<file path="config.mk">
export PLATFORM = asap7
export DESIGN_NAME = impl_monitor
export DESIGN_NICKNAME = d
export VERILOG_FILES = /design/src/rtl/impl_monitor_pkg.sv /design/src/rtl/impl_monitor_ch.sv /design/src/rtl/impl_monitor.sv
export SDC_FILE = /design/constraint.sdc
export NUM_CORES = 1
export LEC_CHECK = 0
export ABC_AREA = 1
export BUFFER_PORTS_ARGS = -buffer_cell BUFx2_ASAP7_75t_R
export CAP_MARGIN = 20
export CORE_UTILIZATION = 57
export CORNER = WC
export DETAILED_ROUTE_END_ITERATION = 7
export PLACE_DENSITY = 0.91
export SYNTH_ARGS = -nofsm -noshare
export SYNTH_HDL_FRONTEND = slang
export SYNTH_SLANG_ARGS = --single-unit
export TNS_END_PERCENT = 1
</file>
<file path="constraint.sdc">
# times in ps, capacitances in fF
create_clock -name clk -period 3450 [get_ports clk]
set_input_delay 690 -clock clk [delete_from_list [all_inputs] [get_ports clk]]
set_output_delay 690 -clock clk [all_outputs]
set_load 3 [all_outputs]
</file>
<file path="src/rtl/impl_monitor_pkg.sv">
// Shared types and helpers for the implication monitor: window-FSM states,
// delay type, wildcard compare and saturating increment.
package impl_monitor_pkg;

    localparam int MAX_DLY_DEF = 7;
    localparam int DLY_W_DEF   = $clog2(MAX_DLY_DEF + 1);

    typedef logic [DLY_W_DEF-1:0] dly_t;

    typedef enum logic {
        ST_IDLE = 1'b0,
        ST_WAIT = 1'b1
    } win_state_e;

    // Operands are zero-extended by the caller; widths up to 64 bits supported.
    function automatic logic wild_match(input logic [63:0] d,
                                        input logic [63:0] p,
                                        input logic [63:0] m);
        return ((d ^ p) & m) == 64'd0;
    endfunction

    // Saturating increment of a w-bit counter carried in a 32-bit container.
    function automatic logic [31:0] sat_inc(input logic [31:0] cnt, input int w);
        logic [31:0] top_v;
        top_v = (w >= 32) ? 32'hFFFF_FFFF : ((32'd1 << w) - 32'd1);
        return (cnt == top_v) ? cnt : cnt + 32'd1;
    endfunction

endpackage

</file>
<file path="src/rtl/impl_monitor_ch.sv">
// One checker channel: exact-delay pending shift register, window FSM,
// registered pass/fail pulses, saturating counters and sticky error.
module impl_monitor_ch
    import impl_monitor_pkg::*;
#(
    parameter int DW      = 8,
    parameter int MAX_DLY = 7,
    parameter int CNT_W   = 16,
    localparam int DLY_W  = $clog2(MAX_DLY + 1)
) (
    input  logic             clk,
    input  logic             rst,
    input  logic             en,
    input  logic             clr,
    input  logic [DLY_W-1:0] cfg_dly,
    input  logic             cfg_win,
    input  logic             ante,
    input  logic [DW-1:0]    data,
    input  logic [DW-1:0]    pat,
    input  logic [DW-1:0]    mask,
    output logic             fail,
    output logic             pass,
    output logic             err,
    output logic [CNT_W-1:0] pass_cnt,
    output logic [CNT_W-1:0] fail_cnt,
    output logic             busy
);

    logic [DLY_W-1:0]   k_in;
    logic               match;
    logic               is_exact;
    logic               acc_exact;
    logic               acc_win;
    logic               ex_res;
    logic               win_pass;
    logic               win_fail;

    logic [MAX_DLY-1:0] pend_q, pend_d;
    logic               pass_q, pass_d;
    logic               fail_q, fail_d;
    logic               err_q, err_d;
    logic [CNT_W-1:0]   pass_cnt_q, pass_cnt_d;
    logic [CNT_W-1:0]   fail_cnt_q, fail_cnt_d;

    win_state_e         state_q;
    logic [DLY_W-1:0]   cnt_q;
    logic [DLY_W-1:0]   k_q;

    always_comb begin
        k_in      = (cfg_dly > DLY_W'(MAX_DLY)) ? DLY_W'(MAX_DLY) : cfg_dly;
        match     = wild_match(64'(data), 64'(pat), 64'(mask));
        // Window mode with k=0 degenerates to the overlapping exact check.
        is_exact  = !cfg_win || (k_in == '0);
        acc_exact = en && ante && is_exact;
        acc_win   = en && ante && !is_exact && (state_q == ST_IDLE);
        ex_res    = (acc_exact && (k_in == '0)) || pend_q[0];
        win_pass  = (state_q == ST_WAIT) && match;
        win_fail  = (state_q == ST_WAIT) && !match && (cnt_q == k_q);
    end

    // Entries are inserted at slot k-1 so they reach slot 0 exactly k cycles later.
    always_comb begin
        pend_d = pend_q >> 1;
        for (int j = 0; j < MAX_DLY; j++) begin
            if (acc_exact && (k_in == DLY_W'(j + 1))) begin
                pend_d[j] = 1'b1;
            end
        end
        pass_d     = (ex_res && match)  || win_pass;
        fail_d     = (ex_res && !match) || win_fail;
        pass_cnt_d = pass_d ? CNT_W'(sat_inc(32'(pass_cnt_q), CNT_W)) : pass_cnt_q;
        fail_cnt_d = fail_d ? CNT_W'(sat_inc(32'(fail_cnt_q), CNT_W)) : fail_cnt_q;
        err_d      = err_q || fail_d;
        if (clr) begin
            pend_d     = '0;
            pass_d     = 1'b0;
            fail_d     = 1'b0;
            pass_cnt_d = '0;
            fail_cnt_d = '0;
            err_d      = 1'b0;
        end
    end

    always_ff @(posedge clk or posedge rst) begin
        if (rst) begin
            pend_q     <= '0;
            pass_q     <= 1'b0;
            fail_q     <= 1'b0;
            err_q      <= 1'b0;
            pass_cnt_q <= '0;
            fail_cnt_q <= '0;
        end else begin
            pend_q     <= pend_d;
            pass_q     <= pass_d;
            fail_q     <= fail_d;
            err_q      <= err_d;
            pass_cnt_q <= pass_cnt_d;
            fail_cnt_q <= fail_cnt_d;
        end
    end

    always_ff @(posedge clk or posedge rst) begin
        if (rst) begin
            state_q <= ST_IDLE;
            cnt_q   <= '0;
            k_q     <= '0;
        end else if (clr) begin
            state_q <= ST_IDLE;
            cnt_q   <= '0;
            k_q     <= '0;
        end else begin
            case (state_q)
                ST_IDLE: begin
                    if (acc_win) begin
                        state_q <= ST_WAIT;
                        cnt_q   <= DLY_W'(1);
                        k_q     <= k_in;
                    end
                end
                ST_WAIT: begin
                    if (match || (cnt_q == k_q)) begin
                        state_q <= ST_IDLE;
                    end else begin
                        cnt_q <= cnt_q + DLY_W'(1);
                    end
                end
                default: state_q <= ST_IDLE;
            endcase
        end
    end

    assign pass     = pass_q;
    assign fail     = fail_q;
    assign err      = err_q;
    assign pass_cnt = pass_cnt_q;
    assign fail_cnt = fail_cnt_q;
    assign busy     = (|pend_q) || (state_q == ST_WAIT);

endmodule

</file>
<file path="src/rtl/impl_monitor.sv">
// N-channel runtime implication checker; each channel is an independent
// impl_monitor_ch, with the sticky errors ORed into a single err.
module impl_monitor
    import impl_monitor_pkg::*;
#(
    parameter int NCH     = 4,
    parameter int DW      = 8,
    parameter int MAX_DLY = MAX_DLY_DEF,
    parameter int CNT_W   = 16,
    localparam int DLY_W  = $clog2(MAX_DLY + 1)
) (
    input  logic                 clk,
    input  logic                 rst,
    input  logic                 en,
    input  logic                 clr,
    input  logic [NCH*DLY_W-1:0] cfg_dly,
    input  logic [NCH-1:0]       cfg_win,
    input  logic [NCH-1:0]       ante,
    input  logic [NCH*DW-1:0]    data,
    input  logic [NCH*DW-1:0]    pat,
    input  logic [NCH*DW-1:0]    mask,
    output logic [NCH-1:0]       fail,
    output logic [NCH-1:0]       pass,
    output logic                 err,
    output logic [NCH*CNT_W-1:0] pass_cnt,
    output logic [NCH*CNT_W-1:0] fail_cnt,
    output logic [NCH-1:0]       busy
);

    logic [NCH-1:0] ch_err;

    generate
        for (genvar gi = 0; gi < NCH; gi++) begin : g_ch
            impl_monitor_ch #(
                .DW      (DW),
                .MAX_DLY (MAX_DLY),
                .CNT_W   (CNT_W)
            ) u_ch (
                .clk      (clk),
                .rst      (rst),
                .en       (en),
                .clr      (clr),
                .cfg_dly  (cfg_dly[gi*DLY_W +: DLY_W]),
                .cfg_win  (cfg_win[gi]),
                .ante     (ante[gi]),
                .data     (data[gi*DW +: DW]),
                .pat      (pat[gi*DW +: DW]),
                .mask     (mask[gi*DW +: DW]),
                .fail     (fail[gi]),
                .pass     (pass[gi]),
                .err      (ch_err[gi]),
                .pass_cnt (pass_cnt[gi*CNT_W +: CNT_W]),
                .fail_cnt (fail_cnt[gi*CNT_W +: CNT_W]),
                .busy     (busy[gi])
            );
        end
    endgenerate

    assign err = |ch_err;

endmodule

</file>
==> run summary, run 1 <==
The run finished with clean final reports. The remaining antenna violation count after routing came out at 0. Summing every instance area after synthesis gives 212.6 um2. The row count came out at 71.

Summing over every cut layer, the via total after detailed routing is 15381. For this run, the register share of the synthesized area comes to 34.94%. The kind of critical path is reg2out. The share of final-layout standard cells stronger than drive strength 1 came out at 25.90%. After the first detailed-routing iteration, the DRC count stood at 291. The maximum clock frequency is ~870 MHz. The endpoint identified for the worst register-to-register timing path is g_ch[1].u_ch.fail_cnt[12]$_DFFE_PP0P_.

The leakage power total is around 2600 nW. The most common cell after layout, fill and taps aside is NAND2x1. The final max-slew violation count came to 0. The total setup violations reported at the end of the flow came out at 0. The average wire per cell in the routed design came out at ~1.9 um. The average vias per placed instance is approximately 6.9.

The overall routing resource usage is a little under an eighth. In this run the horizontal extent of the chip is 21.31 um. The max-capacitance violation count is 0. After clock tree synthesis, the clock-pin slew on the worst setup and hold paths is between 20 and 30 ps. In this run the cell area measured after placement is 241.1 um2. The final layout contains 2192 nets. The hold buffer count at CTS is 0.

Traced cell by cell, the critical path runs through INVx1 -> OR4x1 -> OR5x1 -> BUFx2. The cell count after synthesis came out at ~1600. The number of fill cells in the layout is 1886.

For the worst flop-to-flop path, the logic depth is 8. The HPWL after detailed placement is 3290 um. The number of synthesized register bits is between 150 and 200. The reg-to-reg setup timing slack came out at 2863 ps. The H-tree was split into 4 levels. The final clock skew came out at 9.709 ps. The share of the core filled with cells came out at between 60% and 70%. The post-CTS setup repair buffer count came out at 0. The area inside the core boundary came out at approximately 370 um2. The finished layout holds between 2000 and 2500 standard cells, fillers aside. At the end of routability-driven placement, the weighted congestion stood at 0.5813. The time the final worst path needs with I/O delays and setup is 1148 ps. The share of async-settable or async-resettable flops after synthesis is 100.0%. The number of clock buffers added by TritonCTS is 17. For this run, the slowest stage of the critical path takes roughly 110 ps. The most common flop cell mapped by yosys is DFFASRHQNx1.

The antenna diode count came out at 0. The floorplan step set the die height to 21.31 um. In this run the clock root is driven by a BUFx4. The first-pass GRT wire length came out at around 7000 um. After detailed placement, the design holds a cell count of around 2200.

In this run the most critical hold path is launched from g_ch[0].u_ch.pend_q[4]$_DFF_PP0_. Pin placement for this block handled about 260 I/O pins. The clock drives 196 sinks. By area the synthesized netlist is led by DFFASRHQNx1, NAND2x1, AOI21x1, OAI21x1, NOR2x1. The share of the clock period used by the worst path after layout is 33.27%.

The worst IR drop on VDD is 0.2416 mV. The maximum number of pins on one net before global-route repair came out at 78. The source-to-sink clock delay at the later pin of the worst-skew pair came out at roughly 130 ps. Of all nets on the critical path, the largest fanout is 4. The type of origin of the critical path is a flop. The number of buffer cells added on primary ports came out at 260. The final hold slack is 77.25 ps.

The wire length after detailed routing came out at 4248 um. Setup repair after global routing left no endpoint under its margin. The required time reported for the critical path endpoint is 2760 ps. The post-detailed-route DRC marker count came out at 0. The cell type of the slowest stage on the worst timing path is DFFASRHQNx1. The number of warnings printed during yosys synthesis came out at 1. The worst hold path belongs to the class reg2reg. The arrival time at the worst endpoint came out at 458 ps.

The overall overflow remaining after global route came out at 0. Leaving out fill and tap cells, the most frequent cells in the layout are NAND2x1, BUFx2, INVx1, DFFASRHQNx1, TIEHIx1. After routing, the total negative slack on setup checks comes to 0 ps. The signed area change from the synthesized netlist to the final layout is 16.26%.

After routing the design area is 247.2 um2. In this run the worst setup path terminates at busy[1]. TritonCTS built the clock tree.

The worst slew slack as a fraction of its limit is 20.66%. The count of TritonRoute iterations in the first routing pass is 4. The die area came out at 454.3 um2. After clock tree synthesis, the repair step resized 0 gates. In this run the power density over the cells is 393.0 mW/mm2. The final hold violation count is 0. The starting density of the core came out at 57.54%. For the pin with the worst max-slew slack, the measured transition is roughly 250 ps.

The maximum buffer depth of the clock tree came out at 2. The area share of the largest cell type after synthesis came out at 34.94%. The category of the worst setup path capture point is an output pin.

In this run the worst setup path begins at g_ch[1].u_ch.state_q$_DFF_PP0_. The post-synthesis average cell area came out at approximately 0.13 um2. The biggest area contributor in the post-synthesis netlist is DFFASRHQNx1. In this run, distinct cell masters in the synthesized netlist total 37. The number of global-route vias before repair came out at approximately 15000.

The worst register-to-register path begins at g_ch[1].u_ch.fail_cnt[0]$_DFFE_PP0P_.
-- synth_stat cells, types with 35 or more instances --
cell type	n
AO21x1	39
NAND2x1	279
NOR2x1	160
AOI21x1	139
DFFASRHQNx1	196
AND3x1	35
OAI21x1	136
NAND3x1	36
BUFx2	43
XOR2x2	80
AND2x2	52
OA21x2	35
INVx1	238
-- state kept, by name, indices dropped and copies added (netlist names) --
register	flops
g_ch.u_ch.k_q	12
g_ch.u_ch.cnt_q	12
g_ch.u_ch.state_q	4
g_ch.u_ch.pass	4
g_ch.u_ch.err	4
g_ch.u_ch.fail	4
g_ch.u_ch.pend_q	28
g_ch.u_ch.fail_cnt	64
g_ch.u_ch.pass_cnt	64
-- cell families after synthesis --
family	count (synthesis)	synth area share, %
flops	196	34.94
compound gates	378	20.34
xor+xnor	81	6.109
simple gates	679	31.25
other cells	1	0.02057
buf+inv	306	7.337
-- how the worst min path moves through the flow --
stage	end	depth (start not counted)
global placement	g_ch[0].u_ch.pend_q[3]$_DFF_PP0_	1
floorplan	g_ch[0].u_ch.pend_q[3]$_DFF_PP0_	1
CTS	g_ch[0].u_ch.pend_q[1]$_DFF_PP0_	1
detailed placement	g_ch[0].u_ch.pend_q[4]$_DFF_PP0_	1
global route	g_ch[0].u_ch.pend_q[1]$_DFF_PP0_	1
finish	g_ch[0].u_ch.pend_q[3]$_DFF_PP0_	1
-- power by group --
group / leakage, nW / switching [mW] / internal (mW)
combinational: 2180 / 0.0134 / 0.00744
clock: 99.5 / 0.0223 / 0.0186
sequential: 359 / 0.00150 / 0.0313
-- metrics by stage --
stage	total power, mW	worst slack (ps)
floorplan	0.05157	1814
global placement	0.05654	2234
detailed placement	0.05692	2230
CTS	0.09756	2297
global route	0.1004	2281
finish	0.09715	2302
-- worst max-delay path: cells and delay by family (launching register included) --
| kind | cells | cell delay [ps] |
|---|---|---|
| DFF | 1 | 112 |
| and+or+nand+nor | 2 | 128 |
| buffers and inverters | 2 | 88 |
-- area by class of cell --
class / instances / area (um2) / area share [%]
clock buffers: 17 / 3.368 / 1.362
clock inverters: 15 / 2.770 / 1.121
inverters: 252 / 11.39 / 4.606
multi-input cells: 1138 / 122.7 / 49.63
flip-flops and latches: 196 / 74.30 / 30.05
well taps: 142 / 4.141 / 1.675
tie cells: 196 / 8.573 / 3.468
repair buffers: 271 / 19.99 / 8.086
-- layer usage --
metal  GRT usage [%]  vias to the layer above  wire (um)
M3             24.65                      945       2213
M4             3.326                      189        443
M7                 0                        -          0
M2             24.66                     8361       1426
M5             3.081                        0        164
M1                 -                     5886          -
M6                 0                        0          0
Power figures use the tool's default switching activity.
==> inputs of run 2 (changes only) <==
ABC_AREA = 0   (was 1)
PLACE_DENSITY = 0.93   (was 0.91)
clock period = 1198 ps   (was 3450 ps; I/O delays follow)
==> run 2 against run 1 <==
  * Total power grew to 2.6 times the previous value
  * Count of clock-buffer cells in the layout grew 2
  * Synthesized cell count shrank 29%
  * Routed wire length shrank 19%
  * Critical path depth is the same
  * Cell area shrank 20%
  * Sequential cell count is the same
  * Via count shrank 20%
  * Core utilization grew 1.5 points
  * Final cell count shrank 24%
  * Non-clock buffer count shrank 6
  * Critical endpoint is now busy[0]
  * Largest power group unchanged
==> run summary, run 2 <==
The run finished with clean final reports. The count of TritonRoute iterations in the first routing pass came out at 4 (unchanged). By area the synthesized netlist is led by DFFASRHQNx1, INVx1, OR3x1, XNOR2x2, OAI21x1. The final hold slack is 75.18 ps (-2.071 ps). The source-to-sink clock delay at the later pin of the worst-skew pair is 130 ps (about the same).

The antenna diode count came out at 0 (unchanged). The hold buffer count at CTS was 0 (unchanged). The wire length after detailed routing came out at 3432 um (-19%). The weighted congestion reported at the end of routability-driven placement is 0.5491 (-5.5%).

The worst IR drop on VDD came out at 0.7196 mV (+200%). The share of synthesized area occupied by flip-flops and latches is 44.44% (+9.5 points). The die area is 365.8 um2 (-19%). The number of buffer cells added on primary ports came to 260 (unchanged).

Summed over all instances, the cell type with the most area after synthesis is DFFASRHQNx1. Of the available clock period, the critical path in the final layout requires 54.00%. The length in cells of the worst reg-to-reg path came to 6 (-2). The post-detailed-route DRC marker count is 0 (unchanged). The count of mapped cells out of synthesis is 1173 (-29%). The row count is 63 (-11%). The arrival time at the worst endpoint came out at 407 ps (-50 ps).

The post-synthesis average cell area is 0.1425 um2 (+10%). The pin slew with the least headroom to its limit came out at 283.2 ps (+29.28 ps). The reg-to-reg setup timing slack is 623 ps (-2240 ps). The power per cell area was 1260 mW/mm2 (+220%).

The share of final-layout standard cells stronger than drive strength 1 came out at 33.18% (+7.3 points). The remaining antenna violation count after routing came out at 0 (unchanged). The area used by sequential logic in the layout is 74.30 um2 (unchanged). The area inside the core boundary came out at 290.3 um2 (-21%). The overall overflow remaining after global route is 0 (unchanged). The path type of the worst min-delay path is reg2reg. By startpoint and endpoint, the worst setup path is classified as reg2out. The worst setup path is launched from a flop. The final hold violation count was 0 (unchanged). The share of async-settable or async-resettable flops after synthesis is 100.0% (unchanged). The worst slack at placement is 468.1 ps (-1762 ps). The maximum buffer depth of the clock tree was 2 (unchanged).

The total M3 wirelength after detailed routing is 1758 um (-21%). The starting density of the core is 57.60% (+0.067 points). The highest net fanout along the worst path came out at 5 (+1). The overall die width was 19.13 um (-10%). The wire length on M4 came to 399 um (-9.9%).

The count of clock tree sinks came to 196 (unchanged). The clock input transition at the sequential cells of the worst setup and hold paths is 32 ps (+4 ps). The share of the core filled with cells is 68.37% (+1.5 points).

Setup repair after global routing left no endpoint under its margin. The number of warnings printed during yosys synthesis is 1 (unchanged). The average wire per cell in the routed design came out at 2.020 um (+5.9%).

The final sum of negative setup slack is 0 ps (unchanged). The number of global-route vias before repair is 11642 (-22%). The leakage power total is 2197 nW (-17%). The number of placed I/O pins is 261 (unchanged). The number of DRC markers after the initial detailed-route iteration came out at 389 (+34%). The wire length on M2 came out at 1117 um (-22%).

The overall routing resource usage is 11.42% (-0.016 points). The total number of vias is 12284 (-20%). Yosys instantiated no cell more often than DFFASRHQNx1. The clock period could shrink to 646.9 ps.

The startpoint identified for the worst register-to-register timing path is g_ch[3].u_ch.pass_cnt[0]$_DFFE_PP0P_. The number of fill cells in the layout is 1371 (-27%). The final max-slew violation count is 0 (unchanged). The path with the worst hold slack has its endpoint at g_ch[1].u_ch.pend_q[5]$_DFF_PP0_.

The post-CTS setup repair buffer count is 0 (unchanged). The signed area change from the synthesized netlist to the final layout came out at 18.69%. The area share of the largest cell type after synthesis came to 44.44% (+9.5 points). The clock tree from TritonCTS is built. The library cells used most frequently in the layout, excluding fill and tap cells, are BUFx2, DFFASRHQNx1, TIEHIx1, INVx1, OR3x1.

The number of synthesized register bits is 196 (unchanged). The total setup violations reported at the end of the flow came out at 0 (unchanged). The startpoint identified for the worst hold timing path is g_ch[1].u_ch.pend_q[6]$_DFF_PP0_.

The instance count along the most critical hold path is 1 (unchanged). The quantity of gates resized following cts came to 0 (unchanged). The library cell used most frequently in the layout, excluding fill and tap cells, is BUFx2. The HPWL after detailed placement is 2609 um (-21%). The die height was 19.13 um (-10%). The number of distinct standard cells referenced by the synthesized netlist is 38 (+2.7%). The final clock skew is 10.37 ps (+0.6641 ps). Static timing analysis puts the maximum clock frequency at 1546 MHz. The area used by multi-input combinational logic came to 77.86 um2 (-37%). The cell sitting at the root of the clock tree is a BUFx4. In this run the critical register-to-register path is captured at g_ch[3].u_ch.pass_cnt[4]$_DFFE_PP0P_.

The required time reported for the critical path endpoint came to 958 ps (-1802 ps). The number of H-tree branching levels is 4 (unchanged). Sorting the synthesized cells by how often they occur yields DFFASRHQNx1, INVx1, OR3x1. The maximum number of pins on one net before global-route repair was 76 (-2.6%). The worst slew slack as a fraction of its limit is 11.51% (-9.2 points). The max-capacitance violation count is 0 (unchanged).

For this run, the leading register cell type out of synthesis is DFFASRHQNx1. The worst setup slack after layout came to 551.1 ps (-1751 ps). The clock buffer count from CTS is 17 (unchanged). The number of nets in the final layout is 1680 (-23%). The first-pass GRT wire length came out at 5519 um (-21%). The average vias per placed instance is 7.230 (+4.7%). The worst setup path is captured at an output pin. The cell area after technology mapping is 167.2 um2 (-21%).
## run 2: report_power, final
part           leakage [nW]  internal, mW  switching (mW)
registers               355        0.0857         0.00181
logic                  1740        0.0159          0.0230
clock network           105        0.0583          0.0630
total                  2200         0.160          0.0878
## run 2: cell families (layout without fill, tap and decap cells)
group	Yosys count	after routing	synth area share (%)
flip-flops	196	196	44.44
other	1	196	0.02616
AND/OR/NAND/NOR	399	399	22.59
XOR/XNOR	82	82	7.900
buffers and inverters	268	473	8.973
AO/OA/AOI/OAI	227	227	16.07
## run 2: worst max path at each step
stage	cells past startpoint	to	from	slack, ps
detailed placement	7	g_ch[1].u_ch.pass_cnt[3]$_DFFE_PP0P_	cfg_dly[3]	468
floorplan	1	g_ch[0].u_ch.cnt_q[0]$_DFFE_PP0P_	rst	13
global route	4	busy[0]	g_ch[0].u_ch.state_q$_DFF_PP0_	533
global placement	7	g_ch[1].u_ch.pass_cnt[3]$_DFFE_PP0P_	cfg_dly[3]	471
CTS	4	busy[0]	g_ch[0].u_ch.state_q$_DFF_PP0_	547
finish	4	busy[0]	g_ch[0].u_ch.state_q$_DFF_PP0_	551
## run 2: through the flow
stage	cell area, um2	power [mW]	std cells
CTS	198.4	0.2502	1699
floorplan	175.7	0.1207	1368
finish	198.4	0.2500	1699
global placement	191.7	0.1299	1667
global route	198.4	0.2576	1699
detailed placement	191.7	0.1304	1667
## run 2: critical path, stage by stage, from the launching register on
cell	delay, ps
DFFASRHQNx1	109
AND4x1	57
AND5x1	63
INVx1	13
BUFx2	36
## run 2: metal layers
layer / track usage, % / up-vias / part of all wire (%)
M7: 0 / - / 0
M6: 0 / 0 / 0
M5: 3.733 / 0 / 4.5
M4: 2.935 / 178 / 12
M3: 24.05 / 927 / 51
M2: 25.19 / 6634 / 33
M1: - / 4545 / -
## run 2: final cells by class
type | instances | share of cell area (%)
clock buffer | 19 | 1.903
clock inverter | 13 | 1.506
inverter | 176 | 3.931
multi-input combinational | 708 | 39.23
sequential | 196 | 37.44
tap | 126 | 1.851
tie | 196 | 4.320
timing repair buffer | 265 | 9.816
